==> src/rtl/vga_sync_if.sv <==
// Video timing bundle: counters, blanking and sync strobes from vga_sync to
// the renderer that consumes them.
interface vga_sync_if;
   logic [9:0] pixel_x;
   logic [9:0] pixel_y;
   logic       video_on;
   logic       hsync;
   logic       vsync;
   logic       line_tick;
   logic       frame_tick;

   modport master (
      output pixel_x, pixel_y, video_on, hsync, vsync, line_tick, frame_tick
   );

   modport slave (
      input  pixel_x, pixel_y, video_on, hsync, vsync, line_tick, frame_tick
   );
endinterface

==> src/rtl/vga_sync.sv <==
// VGA raster timing generator: pixel/line counters with registered visible,
// tick and sync decodes; sync is delayed one pixel to line up with the renderer.
module vga_sync #(
   parameter int H_DISPLAY = 640,
   parameter int H_FRONT   = 16,
   parameter int H_SYNC    = 96,
   parameter int H_BACK    = 48,
   parameter int V_DISPLAY = 480,
   parameter int V_FRONT   = 10,
   parameter int V_SYNC    = 2,
   parameter int V_BACK    = 33
) (
   input  logic        clk_d,
   input  logic        rst_n,
   vga_sync_if.master  vga
);

   localparam int H_TOTAL = H_DISPLAY + H_FRONT + H_SYNC + H_BACK;
   localparam int V_TOTAL = V_DISPLAY + V_FRONT + V_SYNC + V_BACK;

   localparam logic [9:0] H_MAX = 10'(H_TOTAL - 1);
   localparam logic [9:0] V_MAX = 10'(V_TOTAL - 1);
   localparam logic [9:0] H_VIS = 10'(H_DISPLAY);
   localparam logic [9:0] V_VIS = 10'(V_DISPLAY);
   localparam logic [9:0] HS_LO = 10'(H_DISPLAY + H_FRONT);
   localparam logic [9:0] HS_HI = 10'(H_DISPLAY + H_FRONT + H_SYNC - 1);
   localparam logic [9:0] VS_LO = 10'(V_DISPLAY + V_FRONT);
   localparam logic [9:0] VS_HI = 10'(V_DISPLAY + V_FRONT + V_SYNC - 1);

   logic       run_q;
   logic [9:0] x_q, x_d;
   logic [9:0] y_q, y_d;
   logic       video_q, video_d;
   logic       hsync_q, hsync_d;
   logic       vsync_q, vsync_d;
   logic       line_q, line_d;
   logic       frame_q, frame_d;

   // run_q stays low for the first edge after reset so (0,0) is emitted blanked
   always_comb begin
      x_d = x_q;
      y_d = y_q;
      if (run_q) begin
         if (x_q == H_MAX) begin
            x_d = '0;
            y_d = (y_q == V_MAX) ? '0 : y_q + 10'd1;
         end else begin
            x_d = x_q + 10'd1;
         end
      end
      video_d = run_q && (x_d < H_VIS) && (y_d < V_VIS);
      line_d  = run_q && (x_d == '0);
      frame_d = run_q && (x_d == '0) && (y_d == V_VIS);
      // sync decodes the current position, so the pin lags the counters by one pixel
      hsync_d = !(run_q && (x_q >= HS_LO) && (x_q <= HS_HI));
      vsync_d = !(run_q && (y_q >= VS_LO) && (y_q <= VS_HI));
   end

   always_ff @(posedge clk_d or negedge rst_n) begin
      if (!rst_n) begin
         run_q   <= 1'b0;
         x_q     <= '0;
         y_q     <= '0;
         video_q <= 1'b0;
         hsync_q <= 1'b1;
         vsync_q <= 1'b1;
         line_q  <= 1'b0;
         frame_q <= 1'b0;
      end else begin
         run_q   <= 1'b1;
         x_q     <= x_d;
         y_q     <= y_d;
         video_q <= video_d;
         hsync_q <= hsync_d;
         vsync_q <= vsync_d;
         line_q  <= line_d;
         frame_q <= frame_d;
      end
   end

   assign vga.pixel_x    = x_q;
   assign vga.pixel_y    = y_q;
   assign vga.video_on   = video_q;
   assign vga.hsync      = hsync_q;
   assign vga.vsync      = vsync_q;
   assign vga.line_tick  = line_q;
   assign vga.frame_tick = frame_q;

endmodule
==> src/flat_wrapper.sv <==
// flat-port wrapper written by rule: the top's interface ports become plain ports
module vga_sync_flat 
#(
   parameter int H_DISPLAY = 640,
   parameter int H_FRONT   = 16,
   parameter int H_SYNC    = 96,
   parameter int H_BACK    = 48,
   parameter int V_DISPLAY = 480,
   parameter int V_FRONT   = 10,
   parameter int V_SYNC    = 2,
   parameter int V_BACK    = 33
)
  (clk_d, rst_n, vga_pixel_x, vga_pixel_y, vga_video_on, vga_hsync, vga_vsync, vga_line_tick, vga_frame_tick);
  vga_sync_if vga_i ();
  input  logic clk_d;
  input  logic rst_n;
  output wire logic [$bits(vga_i.pixel_x)-1:0] vga_pixel_x;
  output wire logic [$bits(vga_i.pixel_y)-1:0] vga_pixel_y;
  output wire logic [$bits(vga_i.video_on)-1:0] vga_video_on;
  output wire logic [$bits(vga_i.hsync)-1:0] vga_hsync;
  output wire logic [$bits(vga_i.vsync)-1:0] vga_vsync;
  output wire logic [$bits(vga_i.line_tick)-1:0] vga_line_tick;
  output wire logic [$bits(vga_i.frame_tick)-1:0] vga_frame_tick;
  assign vga_pixel_x = vga_i.pixel_x;
  assign vga_pixel_y = vga_i.pixel_y;
  assign vga_video_on = vga_i.video_on;
  assign vga_hsync = vga_i.hsync;
  assign vga_vsync = vga_i.vsync;
  assign vga_line_tick = vga_i.line_tick;
  assign vga_frame_tick = vga_i.frame_tick;
  vga_sync #(.H_DISPLAY(H_DISPLAY), .H_FRONT(H_FRONT), .H_SYNC(H_SYNC), .H_BACK(H_BACK), .V_DISPLAY(V_DISPLAY), .V_FRONT(V_FRONT), .V_SYNC(V_SYNC), .V_BACK(V_BACK)) u_core (.clk_d(clk_d), .rst_n(rst_n), .vga(vga_i));
endmodule
==> config.mk <==
export PLATFORM = asap7
export DESIGN_NAME = vga_sync_flat
export DESIGN_NICKNAME = d
export VERILOG_FILES = /design/src/rtl/vga_sync_if.sv /design/src/rtl/vga_sync.sv /design/src/flat_wrapper.sv
export SDC_FILE = /design/constraint.sdc
export NUM_CORES = 1
export LEC_CHECK = 0
export BUFFER_PORTS_ARGS = -buffer_cell BUFx3_ASAP7_75t_R
export CAP_MARGIN = 40
export CELL_PAD_IN_SITES_DETAIL_PLACEMENT = 0
export CELL_PAD_IN_SITES_GLOBAL_PLACEMENT = 2
export CORE_MARGIN = 1
export CORE_UTILIZATION = 35
export CORNER = TC
export CTS_BUF_LIST = BUFx8_ASAP7_75t_R
export DETAILED_ROUTE_END_ITERATION = 10
export HOLD_SLACK_MARGIN = 2.0
export PLACE_DENSITY_LB_ADDON = 0.1
export SLEW_MARGIN = 40
export SYNTH_ARGS = -nofsm -noshare
export SYNTH_HDL_FRONTEND = slang
export SYNTH_SLANG_ARGS = --single-unit
==> constraint.sdc <==
# times in ps, capacitances in fF
create_clock -name clk_d -period 260 [get_ports clk_d]
set_input_delay 39 -clock clk_d [delete_from_list [all_inputs] [get_ports clk_d]]
set_output_delay 39 -clock clk_d [all_outputs]
set_load 2 [all_outputs]
* Word-level counts from Yosys, hierarchy flattened *
Index checks and enable logic that the tools add are counted.

operators by class
  add/sub/neg operators = 2
  magnitude comparators = 6
  equal/unequal tests = 3
  muxes and demuxes = 5
  reduce and logical (&&, ||, !) cells = 11

operators with widths
  cell                                                                 number
  two-way mux 10 bit                                                   5
  adder 10 x 1 -> 10 bit (second input constant)                       2
  equality test 10 bit (second input constant)                         2
  equality test 10 x 9 -> 1 bit (second input constant)                1
  greater-or-equal comparator 10 bit (second input constant)           1
  greater-or-equal comparator 10 x 9 -> 1 bit (second input constant)  1
  less-or-equal comparator 10 bit (second input constant)              1
  less-or-equal comparator 10 x 9 -> 1 bit (second input constant)     1
  logical NOT 10 bit                                                   1
  less-than comparator 10 bit (second input constant)                  1
  less-than comparator 10 x 9 -> 1 bit (second input constant)         1
  logical AND 1 bit                                                    8
  logical NOT 1 bit                                                    2

word-level totals
  flip-flop bits (word level) = 26
  input port bits = 2
  output and inout bits = 25
  word-level logic and storage cells = 35

* Longest topological paths before layout *
Gate-level depths: netlist (run 1).

  word-level depth = 6
  depth in mapped cells = 6
  depth with buffers taken out = 5

* Worst setup path after synthesis (run 1) *
No wires, ideal clock.

  path type = register to register
  start = reg u_core.run_q
  end = reg u_core.frame_q, in the netlist u_core.vga.frame_tick
  arrival = 272.1 ps
  slack = -33.8 ps
  cell stages (with the launch flop) = 7
  path buffers = 1
  period minus slack after synthesis = 293.8 ps
  path through = DFFASRHQNx1 -> OR5x1 -> NOR2x1 -> BUFx6f -> AND2x2 -> AO211x2 -> AND4x2

on the way
  word-level cells in the longest chain between the ends = 4
  elaborated cells on any way between the ends = 6

RTL lines
  element                   line            RTL
  start: declaration        vga_sync.sv:30  logic run_q;
  start signal: assignment  vga_sync.sv:61  run_q <= 1'b0;
  start signal: assignment  vga_sync.sv:70  run_q <= 1'b1;
  two-way mux 10 bit        vga_sync.sv:43  if (run_q) begin
  logical NOT 10 bit        vga_sync.sv:53  frame_d = run_q && (x_d == '0) && (y_d == V_VIS);
  logical AND 1 bit         vga_sync.sv:53
  logical AND 1 bit (*)     vga_sync.sv:53
  net u_core.frame_d        vga_sync.sv:37  logic frame_q, frame_d;
  end signal: assignment    vga_sync.sv:77  frame_q <= frame_d;
  end: declaration          vga_sync.sv:37

Mark *: on every way through the listed nets, which the timed path passes. The rest lies on a longest branch.

* Worst setup path after layout (run 1) *
  start = reg u_core.x_q[1], in the netlist u_core.vga.pixel_x[1]
  end = reg u_core.frame_q, in the netlist u_core.vga.frame_tick

on the way
  word-level cells in the longest chain between the ends = 6
  elaborated cells on any way between the ends = 10

RTL lines
  element                                                         line                            RTL
  start: declaration                                              vga_sync.sv:31                  logic [9:0] x_q, x_d;
  start signal: assignment                                        vga_sync.sv:62                  x_q <= '0;
  start signal: assignment                                        vga_sync.sv:71                  x_q <= x_d;
  adder 10 x 1 -> 10 bit or equality test 10 bit (tied branches)  vga_sync.sv:48, vga_sync.sv:44
  two-way mux 10 bit                                              vga_sync.sv:44                  if (x_q == H_MAX) begin
  two-way mux 10 bit                                              vga_sync.sv:43
  logical NOT 10 bit                                              vga_sync.sv:53
  logical AND 1 bit                                               vga_sync.sv:53
  logical AND 1 bit (*)                                           vga_sync.sv:53
  net u_core.frame_d                                              vga_sync.sv:37

Marks and branches as above.

==> reports/summary.md, run 1 <==
The worst setup path is launched from a flop. The core outline area was 59.19 um2; the length in cells of the worst reg-to-reg path was 6. The run gives 0.7339 as the relative slew slack. The tree is rooted in a BUFx8. On the final layout, the worst hold slack is 12.11 ps.

Relative to the synthesized area, the layout overhead comes to 47.05%. The slowest stage of the critical path belongs to the cell OR5x1. After synthesis the cells add up to 21.75 um2. Clock-pin slew was measured on the worst setup and hold paths at 18 ps. Setup skew after layout: 1.519 ps. The critical path goes through OR5x1, NOR2x1, BUFx6f, AND5x2, OA211x2, AND4x2.

The setup slack of the worst register-to-register path was -28 ps; the sum of overflow across all layers after global routing was 0. The tools report the number of nets with antenna violations after routing as 0. For the pin with the worst max-slew slack, the measured transition is 85.16 ps. TritonCTS created 3 clock buffers. The largest total area in the synthesized netlist belongs to DFFASRHQNx1. The biggest fanout along the worst timing path was 8; the initial core utilization was 0.3675. The tightest min-delay check is of the in -> async type.

For the post-route cell area, the log shows 31.99 um2. Number of iterations in the first detailed-routing pass: 4. The commonest cells after synthesis are 27 x INVx1, 26 x DFFASRHQNx1, 10 x AND2x2.

The completed layout was analyzed and its total power is 0.3427 mW. The endpoint identified for the worst register-to-register timing path is u_core.vga.frame_tick. The global-route usage over all layers was 0.06275. The final routed wirelength across all metal layers came out at 477 um. For the number of buffers between clock root and the deepest sink, the log shows 2. The run finished, with violations left.

Post-synthesis register bit count: 26. The logs give 1624 for the number of global-route vias before repair and 27 for the maximum number of pins on one net before global-route repair. For the worst path setup slack after routing, the log shows -28.27 ps. The final max-slew violation count was 0. The final reports fail on negative setup slack.

The detailed router finished its first iteration with 32 violations. From left edge to right edge, the die measures 9.883 um. Data arrives at the worst endpoint at 317 ps.

The tools report the data required time of the critical path as 289 ps. The number of H-tree levels is 1. Dividing the detail-routed wire length by the instance count gives 1.569 um. The number of buffers inserted by port buffering came out at 26.

In the routed layout, each cell is associated on average with a via count of 5.618. The tools report the number of library cell types mapped by synthesis as 33. TritonCTS built the clock tree.

Once placement finished, the instance area stood at 30.20 um2. The share of flip-flops with an asynchronous set or reset came out at 1.000. The final layout contains 252 nets.

The placed wire-length estimate is 374.9 um, and the total leakage power is 31.08 nW. The buffering stage count on the worst path with inverters included was 1; the number of remaining DRC errors was 0. The startpoint identified for the worst register-to-register timing path is u_core.vga.pixel_x[1]. For the setup TNS, the log shows -138.4 ps. The run gives 0.4531 as the share of synthesized area occupied by flip-flops and latches. The logs give 26 for the clock sink count and 0 for the number of antenna repair diodes. The final number of hold-violating endpoints came out at 0. IR analysis of the VDD net gives a maximum drop of 3.500 mV. Across the run, the number of max-cap violations was 0. The most used flip-flop cell after synthesis is DFFASRHQNx1.

The die covers 97.67 um2. The power per standard cell area is 10710 nW/um2. 27 I/O pins were placed. The count of warnings emitted by yosys is 1. A synthesized cell averages 0.1480 um2.

Setup violations remaining at the end of the flow were counted as 10. Setup repair after global routing could not meet its margin everywhere. Worst setup path category: reg -> reg.

After technology mapping, the gate count stands at 147. The initialized floorplan defines 28 standard-cell rows. Grouping stages by cell kind, the critical path spends the most delay in simple AND/OR/NAND/NOR gates. Time the worst path needs with I/O delays and setup: 288.3 ps. Derived from the worst setup path, the maximum achievable clock frequency is 3.469 GHz. Fraction of layout instances using a drive strength above 1: 0.4879.

The congestion estimate from routability-driven global placement came to 0.5671. The final cycle utilization of the critical path is 1.109, and the via count is 1708. The share of the synthesized area in the top cell type works out to 0.4531.

The first global-routing pass estimated 788 um of wire. Sorting the synthesized cells by area gives the leading types as DFFASRHQNx1 45%, XNOR2x2 6.6%, INVx1 5.4%. Fraction of the core area covered by cells at the end of the flow: 0.5404. By instance count, the leading cell after synthesis is INVx1. On the worst path, the slowest cell contributes a delay of 65 ps.

Fill cells in the final layout number 343. The height of the die is 9.883 um. The worst setup path is captured at a flop.

The source-to-sink clock delay at the later pin of the worst-skew pair came out at 46 ps.
how the worst max path moves through the flow:
stage,startpoint,endpoint,cells past startpoint
after floorplan,u_core.run_q,u_core.vga.frame_tick,6
after global placement,u_core.vga.pixel_x[0],u_core.vga.frame_tick,6
after detailed placement,u_core.vga.pixel_x[0],u_core.vga.frame_tick,6
after CTS,u_core.vga.pixel_x[3],u_core.vga.video_on,6
after global routing,u_core.vga.pixel_x[1],u_core.vga.frame_tick,5
final,u_core.vga.pixel_x[1],u_core.vga.frame_tick,6
sequential cells by signal (all words and copies together) (netlist names):
signal and flops:
u_core.vga.video_on 1, u_core.vga.pixel_y 10, u_core.run_q 1, u_core.vga.line_tick 1, u_core.vga.pixel_x 10, u_core.vga.hsync 1
u_core.vga.vsync 1, u_core.vga.frame_tick 1
routing by layer:
layer	global-route usage	wire length [um]	vias up
M1	-	-	672
M2	0.1430	200	953
M3	0.1291	241	60
M4	0.01406	20	23
M5	0.01766	14	0
M6	0	0	0
M7	0	0	-
cell usage in the layout (no fill, tap or decap), types with 2 or more instances in the layout:
cell | netlist | layout
AND2x2 | 10 | 9
AND3x1 | 5 | 5
AND4x1 | 3 | 3
AND5x2 | 1 | 3
AO211x2 | 2 | 2
AO21x1 | 5 | 5
BUFx3 | 1 | 70
BUFx6f | 2 | 5
BUFx8 | 0 | 3
DFFASRHQNx1 | 26 | 26
INVx1 | 27 | 27
INVx2 | 2 | 2
NAND2x1 | 7 | 6
NOR2x1 | 5 | 5
OA211x2 | 3 | 3
OAI21x1 | 2 | 2
OR2x2 | 6 | 6
OR3x1 | 4 | 4
OR4x1 | 5 | 5
OR5x1 | 7 | 7
TIEHIx1 | 1 | 27
XNOR2x2 | 9 | 9
per-stage QoR:
| step | setup slack [ps] | cells |
|---|---|---|
| CTS | -29.94 | 299 |
| finish | -28.27 | 304 |
| detailed placement | -33.80 | 293 |
| floorplan | -33.42 | 173 |
| global route | -35.45 | 304 |
| global placement | -27.17 | 293 |
layout make-up:
class | instances | area (um2) | share of cell area
clock buffer | 3 | 0.5249 | 0.01641
sequential | 26 | 9.856 | 0.3081
inverter | 29 | 1.298 | 0.04057
timing repair buffer | 76 | 6.926 | 0.2165
multi-input combinational | 87 | 10.57 | 0.3304
tie | 27 | 1.181 | 0.03692
tap | 56 | 1.633 | 0.05105
cell families after synthesis:
logic type | Yosys count | share of synthesized area
xor+xnor | 11 | 0.08177
other cells | 1 | 0.002011
compound gates | 18 | 0.1166
buf+inv | 33 | 0.08043
flops | 26 | 0.4531
simple gates | 58 | 0.2661
timing repair:
item                       CTS  global route
gates cloned                 0             0
setup endpoints to repair   11            13
hold endpoints to repair    18             0
resized for setup            4             2
hold buffers                 1             0
setup buffers                2             5
pin swaps                    7             8
power breakdown:
group | leakage (nW) | total (mW) | internal (mW) | switching, mW
clock network | 0.716 | 0.0753 | 0.0396 | 0.0357
logic | 26.3 | 0.147 | 0.0848 | 0.0620
registers | 4.08 | 0.121 | 0.106 | 0.0143
total | 31.1 | 0.343 | 0.231 | 0.112
(Power assumes the default switching activity.)
==> run 2: changes to the inputs <==
--- a/config.mk
+++ b/config.mk
@@ -6,16 +6,17 @@
 export NUM_CORES = 1
 export LEC_CHECK = 0
 export BUFFER_PORTS_ARGS = -buffer_cell BUFx3_ASAP7_75t_R
-export CAP_MARGIN = 40
 export CELL_PAD_IN_SITES_DETAIL_PLACEMENT = 0
 export CELL_PAD_IN_SITES_GLOBAL_PLACEMENT = 2
 export CORE_MARGIN = 1
 export CORE_UTILIZATION = 35
 export CORNER = TC
 export CTS_BUF_LIST = BUFx8_ASAP7_75t_R
+export CTS_CLUSTER_SIZE = 14
 export DETAILED_ROUTE_END_ITERATION = 10
 export HOLD_SLACK_MARGIN = 2.0
 export PLACE_DENSITY_LB_ADDON = 0.1
+export SKIP_CTS_REPAIR_TIMING = 1
 export SLEW_MARGIN = 40
 export SYNTH_ARGS = -nofsm -noshare
 export SYNTH_HDL_FRONTEND = slang
==> run 2 against run 1 <==
Against the previous run:
- the flow still finishes with violations (negative setup slack)
- sequential share of layout area rose by 0.51 points
- die area is the same
- worst hold slack improved by 0.24 ps
- non-clock buffer count is 4 lower
- flip-flop and latch count stayed put
- highest routed layer unchanged
==> reports/summary.md, run 2 (same netlist as run 1, synthesis figures left out) <==
The flow ran to the end, but the final reports show violations. The checks that failed: negative setup slack. The sequential cell fraction of total power came out at 0.365 (+0.013). For the wire length of the first global-routing pass, the log shows 769 um (-2.4%).

The setup slack of the worst register-to-register path is -30 ps (-2 ps), and the fraction of layout instances using a drive strength above 1 is 0.4754 (-0.01249). The type of the tightest min-delay check was in -> async. The average via count per standard cell is 5.707 (+1.6%). The count of standard-cell rows came out at 28 (unchanged). The run gives 1.886 ps (+0.3675 ps) as the setup skew after layout. Sort of element at the end of the critical path: a flop. The core outline area is 59.19 um2 (unchanged), and the final routed wirelength across all metal layers is 479 um (+0.42%).

The run gives 10.51 um2 (-0.55%) as the combined area of the multi-input logic cells. In this run the clock root is driven by a BUFx8. The clock transition time at the flip-flop clock pins of the worst setup and hold paths was 18 ps (about the same); the filler cell count was 344 (+0.29%). The clock network power share is 0.229 (+0.009). TritonCTS built the clock tree. Worst setup path category: reg -> reg. The endpoint identified for the worst register-to-register timing path is u_core.vga.video_on. The net switching share of the total power came out at 0.3318 (+0.004856).

The tools report the sum of internal, switching and leakage power as 0.3306 mW (-3.5%). Relative slew slack: 0.7343 (about the same). The logs give 46 ps (about the same) for the source-to-sink clock delay at the later pin of the worst-skew pair and 31.46 um2 (-1.6%) for the post-route cell area.

Leaving out fill and tap cells, the most frequent cells in the layout are 68 x BUFx3, 27 x INVx1, 27 x TIEHIx1. The slew at the pin closest to its max-slew limit is 85.02 ps (-0.1368 ps). The startpoint identified for the worst register-to-register timing path is u_core.vga.pixel_x[3]. The area growth from synthesis to layout is 44.64%, and the length in cells of the worst reg-to-reg path is 6 (unchanged). The number of global-route vias before repair is 1596 (-1.7%), and the final net count is 248 (-1.6%). The final cycle utilization of the critical path came out at 1.117 (+0.007806). The worst setup path is launched from a flop. The logs give 3.402 mV (-2.8%) for the worst voltage drop across the vdd grid and 2 (unchanged) for the number of buffers between clock root and the deepest sink.

The max capacitance violation total was 0 (unchanged); the time the worst path needs with I/O delays and setup was 290.3 ps (+2.030 ps). For the sum of overflow across all layers after global routing, the log shows 0 (unchanged). The number of remaining DRC errors is 0 (unchanged), and the placed wire-length estimate is 374.9 um (unchanged). Number of iterations in the first detailed-routing pass: 2 (-2).

Clock sink count: 26 (unchanged). The tools report the worst path arrival time as 331 ps (+14 ps). The count of endpoints failing setup in the final report came out at 12 (+2). The via count came out at 1712 (+0.23%). For the number of H-tree levels, the log shows 1 (unchanged). The average wire length per cell after detail routing was 1.597 um (+1.8%). For the maximum operating frequency, the log shows 3.445 GHz (-0.70%). The top-level port count was 27 (unchanged). The total leakage power is 30.13 nW (-3.1%), and the global-route usage over all layers is 0.06114 (-0.001607). The tools report the data required time of the critical path as 301 ps (+12 ps). The fraction of the core area covered by cells at the end of the flow was 0.5315 (-0.008867); the number of buffers created by CTS was 3 (unchanged). For the logic gate share of total power, the log shows 0.406 (-0.022). The run gives -30.30 ps (-2.030 ps) as the worst path setup slack after routing. Most common cell after layout, fill and taps aside: BUFx3.

The logs give 97.67 um2 (unchanged) for the full die area and 9.856 um2 (unchanged) for the sequential cell area. The logs give 0 (unchanged) for the number of antenna repair diodes and 0.5671 (unchanged) for the weighted congestion at the end of routability-driven global placement. The final max-slew violation count is 0 (unchanged), and the power per standard cell area is 10510 nW/um2 (-1.9%). The logs give 0.2209 mW (-4.2%) for the internal cell power and 0.1097 mW (-2.1%) for the reported net switching power.

The number of buffers inserted by port buffering was 26 (unchanged). The height of the die is 9.883 um (unchanged), and the horizontal die dimension is 9.883 um (unchanged). The final number of hold-violating endpoints is 0 (unchanged). The count of routing violations after the opening detailed-route iteration came out at 36 (+13%).

The number of nets with antenna violations after routing was 0 (unchanged); the initial core utilization was 0.3675 (unchanged). Setup repair after global routing could not meet its margin everywhere. The biggest fanout along the worst timing path was 8 (unchanged).

The run gives 27 (unchanged) as the maximum number of pins on one net before global-route repair. The placed cell area is 30.20 um2 (unchanged).
## run 2: cell types whose count changed in the layout (fill, tap and decap cells not counted)
cell and change:
BUFx6f -2, NAND2x1 +1, BUFx3 -2, NAND2x2 -1
## run 2: per-layer routing
metal | GRT usage | routed length, um | vias to the layer above
M1 | - | - | 664
M2 | 0.1404 | 207 | 969
M3 | 0.1227 | 239 | 56
M4 | 0.01488 | 17 | 23
M5 | 0.01895 | 14 | 0
M6 | 0 | 0 | 0
M7 | 0 | 0 | -
## run 2: area by class of cell
cell class	instances	share of cell area
multi-input combinational	87	0.3341
sequential	26	0.3133
timing repair buffer	72	0.2053
tap	56	0.05190
inverter	29	0.04124
tie	27	0.03753
clock buffer	3	0.01668
## run 2: worst max-delay path by stage
stage | slack, ps | cells past startpoint | end | from
2_1_floorplan | -33 | 6 | u_core.vga.frame_tick | u_core.run_q
3_3_place_gp | -27 | 6 | u_core.vga.frame_tick | u_core.vga.pixel_x[0]
3_5_place_dp | -34 | 6 | u_core.vga.frame_tick | u_core.vga.pixel_x[0]
4_1_cts | -35 | 6 | u_core.vga.video_on | u_core.vga.pixel_x[0]
5_1_grt | -37 | 6 | u_core.vga.video_on | u_core.vga.pixel_x[3]
6_report | -30 | 6 | u_core.vga.video_on | u_core.vga.pixel_x[3]
## run 2: metrics by stage
step           TNS, ps  setup slack (ps)  hold WS [ps]  cells
2_1_floorplan   -136.2            -33.42         12.33    173
3_3_place_gp    -121.6            -27.17         51.01    293
3_5_place_dp    -169.9            -33.80         51.99    293
4_1_cts         -190.8            -35.09      -0.03345    296
5_1_grt         -256.1            -36.60         15.54    300
6_report        -164.0            -30.30         12.35    300
## run 2: power groups by stage
stage	logic (mW)	registers, mW	clock network (mW)
after floorplan	0.0677	0.126	0
after global placement	0.133	0.122	0
after detailed placement	0.133	0.123	0
after CTS	0.134	0.121	0.0774
after global routing	0.141	0.122	0.0808
final	0.134	0.121	0.0757
## run 2: worst max-delay path: stages (launching register included)
cell	delay, ps
DFFASRHQNx1	62
OR5x1	65
NOR2x1	19
BUFx6f	24
AND5x2	38
XNOR2x2	39
OA221x2	36
==> run 3: changes to the inputs <==
--- a/config.mk
+++ b/config.mk
@@ -5,6 +5,7 @@
 export SDC_FILE = /design/constraint.sdc
 export NUM_CORES = 1
 export LEC_CHECK = 0
+export ABC_AREA = 1
 export BUFFER_PORTS_ARGS = -buffer_cell BUFx3_ASAP7_75t_R
 export CELL_PAD_IN_SITES_DETAIL_PLACEMENT = 0
 export CELL_PAD_IN_SITES_GLOBAL_PLACEMENT = 2
@@ -16,6 +17,7 @@
 export DETAILED_ROUTE_END_ITERATION = 10
 export HOLD_SLACK_MARGIN = 2.0
 export PLACE_DENSITY_LB_ADDON = 0.1
+export RECOVER_POWER = 25
 export SKIP_CTS_REPAIR_TIMING = 1
 export SLEW_MARGIN = 40
 export SYNTH_ARGS = -nofsm -noshare
==> run 3 against run 2 <==
Against the previous run:
- the run still ends with negative setup slack unresolved
- final cell count rose by 24%
- maximum frequency is 5.9% higher
- setup slack improved by 16 ps
- sequential share of layout area down 5.2 points
- via count is 11% higher
- total power rose by 30%
- routed wire length increased by 12%
- die area is 14% higher
- area after synthesis up 18%
- synthesized cell count increased by 33%
- critical path type unchanged
- critical endpoint is now u_core.vga.frame_tick
- largest cell class unchanged
==> reports/summary.md, run 3 <==
The flow ran to the end, but the final reports show violations. The final reports fail on negative setup slack. The net switching share of the total power works out to 0.3558 (+0.02397). The source-to-sink clock delay at the later pin of the worst-skew pair was 46 ps (about the same); the number of remaining DRC errors was 0 (unchanged). The power per standard cell area was 11360 nW/um2 (+8.1%). For the internal cell power, the log shows 0.2758 mW (+25%). The sort of element at the end of the critical path was a flop. The run gives 3.105 mV (-8.7%) as the worst voltage drop across the vdd grid. The run gives 3 (+1) as the number of iterations in the first detailed-routing pass. The number of nets with antenna violations after routing was 0 (unchanged). Reported net switching power: 0.1523 mW (+39%).

The count of endpoints failing setup in the final report came out at 2 (-10). The slew at the pin closest to its max-slew limit was 119.8 ps (+34.76 ps). The total leakage power was 35.91 nW (+19%).

The biggest area contributor in the post-synthesis netlist is DFFASRHQNx1. The post-synthesis register bit count is 26 (unchanged). For the core outline area, the log shows 71.41 um2 (+21%).

Setup repair after global routing could not meet its margin everywhere. The relative slew slack is 0.6257 (-0.1086). Via count: 1902 (+11%). The worst setup path is launched from a flop.

Clock transition time at the flip-flop clock pins of the worst setup and hold paths: 18 ps (about the same). The run gives 0.209 (-0.020) as the clock network power share. The tools report the number of global-route vias before repair as 1801 (+13%). The count of warnings emitted by yosys was 1 (unchanged); the initial core utilization was 0.3591 (-0.008358).

The share of the synthesized area in the top cell type was 0.3843 (-0.06877); the count of routing violations after the opening detailed-route iteration was 11 (-69%). The most common cell after layout, fill and taps aside was BUFx3. The average via count per standard cell works out to 5.099 (-11%). The worst setup path is of the reg -> reg kind. The placed cell area is 34.92 um2 (+16%), and the post-route cell area is 37.70 um2 (+20%).

The count of standard-cell rows came out at 31 (+11%). Clock root buffer: BUFx8. By area the synthesized netlist is led by DFFASRHQNx1 38%, NAND2x1 8.9%, NAND3x1 7.5%. The tools report the synthesized instance count as 196 (+33%). For the global-route usage over all layers, the log shows 0.06199 (+0.0008451). TritonCTS built the clock tree. Yosys instantiated no cell more often than INVx1. The worst path setup slack after routing was -14.19 ps (+16.11 ps).

The height of the die was 10.56 um (+6.9%); the clock sink count was 26 (unchanged). The share of flip-flops with an asynchronous set or reset works out to 1.000 (unchanged). The wire length of the first global-routing pass is 872 um (+13%), and the top-level port count is 27 (unchanged). The most used flip-flop cell after synthesis was DFFASRHQNx1. The max capacitance violation total is 0 (unchanged), and the average wire length per cell after detail routing is 1.442 um (-9.7%).

The tools report the final number of hold-violating endpoints as 0 (unchanged). The maximum operating frequency came out at 3.647 GHz (+5.9%). The weighted congestion at the end of routability-driven global placement was 0.5397 (-4.8%). The number of library cell types mapped by synthesis was 25 (-24%). The final net count is 314 (+27%). The time the worst path needs with I/O delays and setup came out at 274.2 ps (-16.11 ps). The filler cell count was 438 (+27%). For the full die area, the log shows 111.5 um2 (+14%). The number of buffers between clock root and the deepest sink was 2 (unchanged); the maximum number of pins on one net before global-route repair was 27 (unchanged). The number of buffers inserted by port buffering was 26 (unchanged); the average cell area after synthesis was 0.1308 um2 (-12%). The final cycle utilization of the critical path was 1.055 (-0.06197).

From synthesis to final layout, the design area changed by 47.02%. Placed wire-length estimate: 438.2 um (+17%). The worst path arrival time came out at 303 ps (-28 ps).

Fraction of layout instances using a drive strength above 1: 0.4212 (-0.05419). The tools report the number of buffers created by CTS as 3 (unchanged). Data required time of the critical path: 289 ps (-12 ps). The logic gate share of total power was 0.504 (+0.098).

The share of synthesized area occupied by flip-flops and latches is 0.3843 (-0.06877), and the number of antenna repair diodes is 0 (unchanged). By count the netlist is led by 43 x INVx1, 26 x DFFASRHQNx1, 26 x NAND2x1. Setup TNS: -18.91 ps (+145.1 ps). The horizontal die dimension was 10.56 um (+6.9%); the number of H-tree levels was 1 (unchanged). Area of the mapped netlist: 25.65 um2 (+18%).

The min-delay analysis places its worst path in the category in -> async. The sum of overflow across all layers after global routing is 0 (unchanged), and the final routed wirelength across all metal layers is 538 um (+12%). The final max-slew violation count was 0 (unchanged). In the layout the commonest cells are 84 x BUFx3, 41 x INVx1, 27 x TIEHIx1.

The logs give 0.287 (-0.078) for the sequential cell fraction of total power and 2.223 ps (+0.3364 ps) for the setup skew after layout. The biggest fanout along the worst timing path is 5 (-3).
[run 3: cell types whose count changed in the layout (fill, tap and decap cells not counted), sizes merged, moves of 10 or more]
| cell | change |
|---|---|
| BUF | +20 |
| INV | +19 |
| NAND2 | +22 |
| NAND3 | +12 |
| NOR2 | +22 |
| XNOR2 | -10 |
[run 3: power by group through the flow]
stage                     clock network [mW]  logic [mW]  registers, mW
after global placement                     0       0.186          0.126
after floorplan                            0       0.115          0.126
final                                 0.0897       0.216          0.123
after detailed placement                   0       0.186          0.126
after global routing                  0.0955       0.226          0.124
after CTS                             0.0920       0.187          0.123
[run 3: path summary, 6_finish.rpt]
path | from | slack, ps | to | cells past startpoint
max in group asynchronous | rst_n | 181 | u_core.vga.hsync | 2
hold / removal | rst_n | 24 | u_core.vga.pixel_y[3] | 2
setup reg to reg | u_core.vga.pixel_x[0] | -14 | u_core.vga.frame_tick | 9
min in group clk_d | u_core.vga.pixel_x[5] | 93 | u_core.vga.pixel_x[5] | 3
setup / recovery | u_core.vga.pixel_x[0] | -14 | u_core.vga.frame_tick | 9
hold reg to reg | u_core.vga.pixel_x[5] | 93 | u_core.vga.pixel_x[5] | 3
[run 3: metal layers]
| metal | share of wire | routed length, um | vias up | GRT usage |
|---|---|---|---|---|
| M1 | - | - | 785 | - |
| M2 | 0.44 | 235 | 1039 | 0.1518 |
| M3 | 0.48 | 258 | 62 | 0.1191 |
| M4 | 0.059 | 32 | 16 | 0.01716 |
| M5 | 0.019 | 10 | 0 | 0.01330 |
| M6 | 0 | 0 | 0 | 0 |
| M7 | 0 | 0 | - | 0 |
[run 3: critical path, stage by stage (launching register included)]
cell	delay, ps
DFFASRHQNx1	75
NOR2x2	24
BUFx6f	23
NAND3x2	16
NOR2x2	25
NAND2x1	26
OAI21x1	20
NOR3x1	20
NAND2x1	13
NOR2x1	12
[run 3: logic make-up after synthesis]
kind of cell / count (synthesis) / synth area share
buffers and inverters: 54 / 0.1063
and+or+nand+nor: 88 / 0.3758
other: 1 / 0.001706
DFF: 26 / 0.3843
xor gates and xnor gates: 6 / 0.03752
AOI/OAI and AO/OA: 21 / 0.09437
[run 3: cell type report]
type	count	area (um2)	share of cell area
well taps	62	1.808	0.04795
clock buffers	4	0.6998	0.01856
inverters	48	2.202	0.05839
repair buffers	91	8.223	0.2181
multi-input cells	115	13.73	0.3643
flip-flops and latches	26	9.856	0.2614
tie cells	27	1.181	0.03132
[run 3: metrics by stage]
step	instances	power [mW]	setup slack [ps]	hold WS (ps)	utilization
after CTS	356	0.4020	-13.00	0.3711	0.4988
final	373	0.4282	-14.19	23.97	0.5280
after detailed placement	352	0.3118	-12.49	51.44	0.4890
after floorplan	222	0.2416	-10.73	12.33	-
after global routing	373	0.4458	-22.36	27.46	0.5280
after global placement	352	0.3112	-9.589	52.18	0.4890
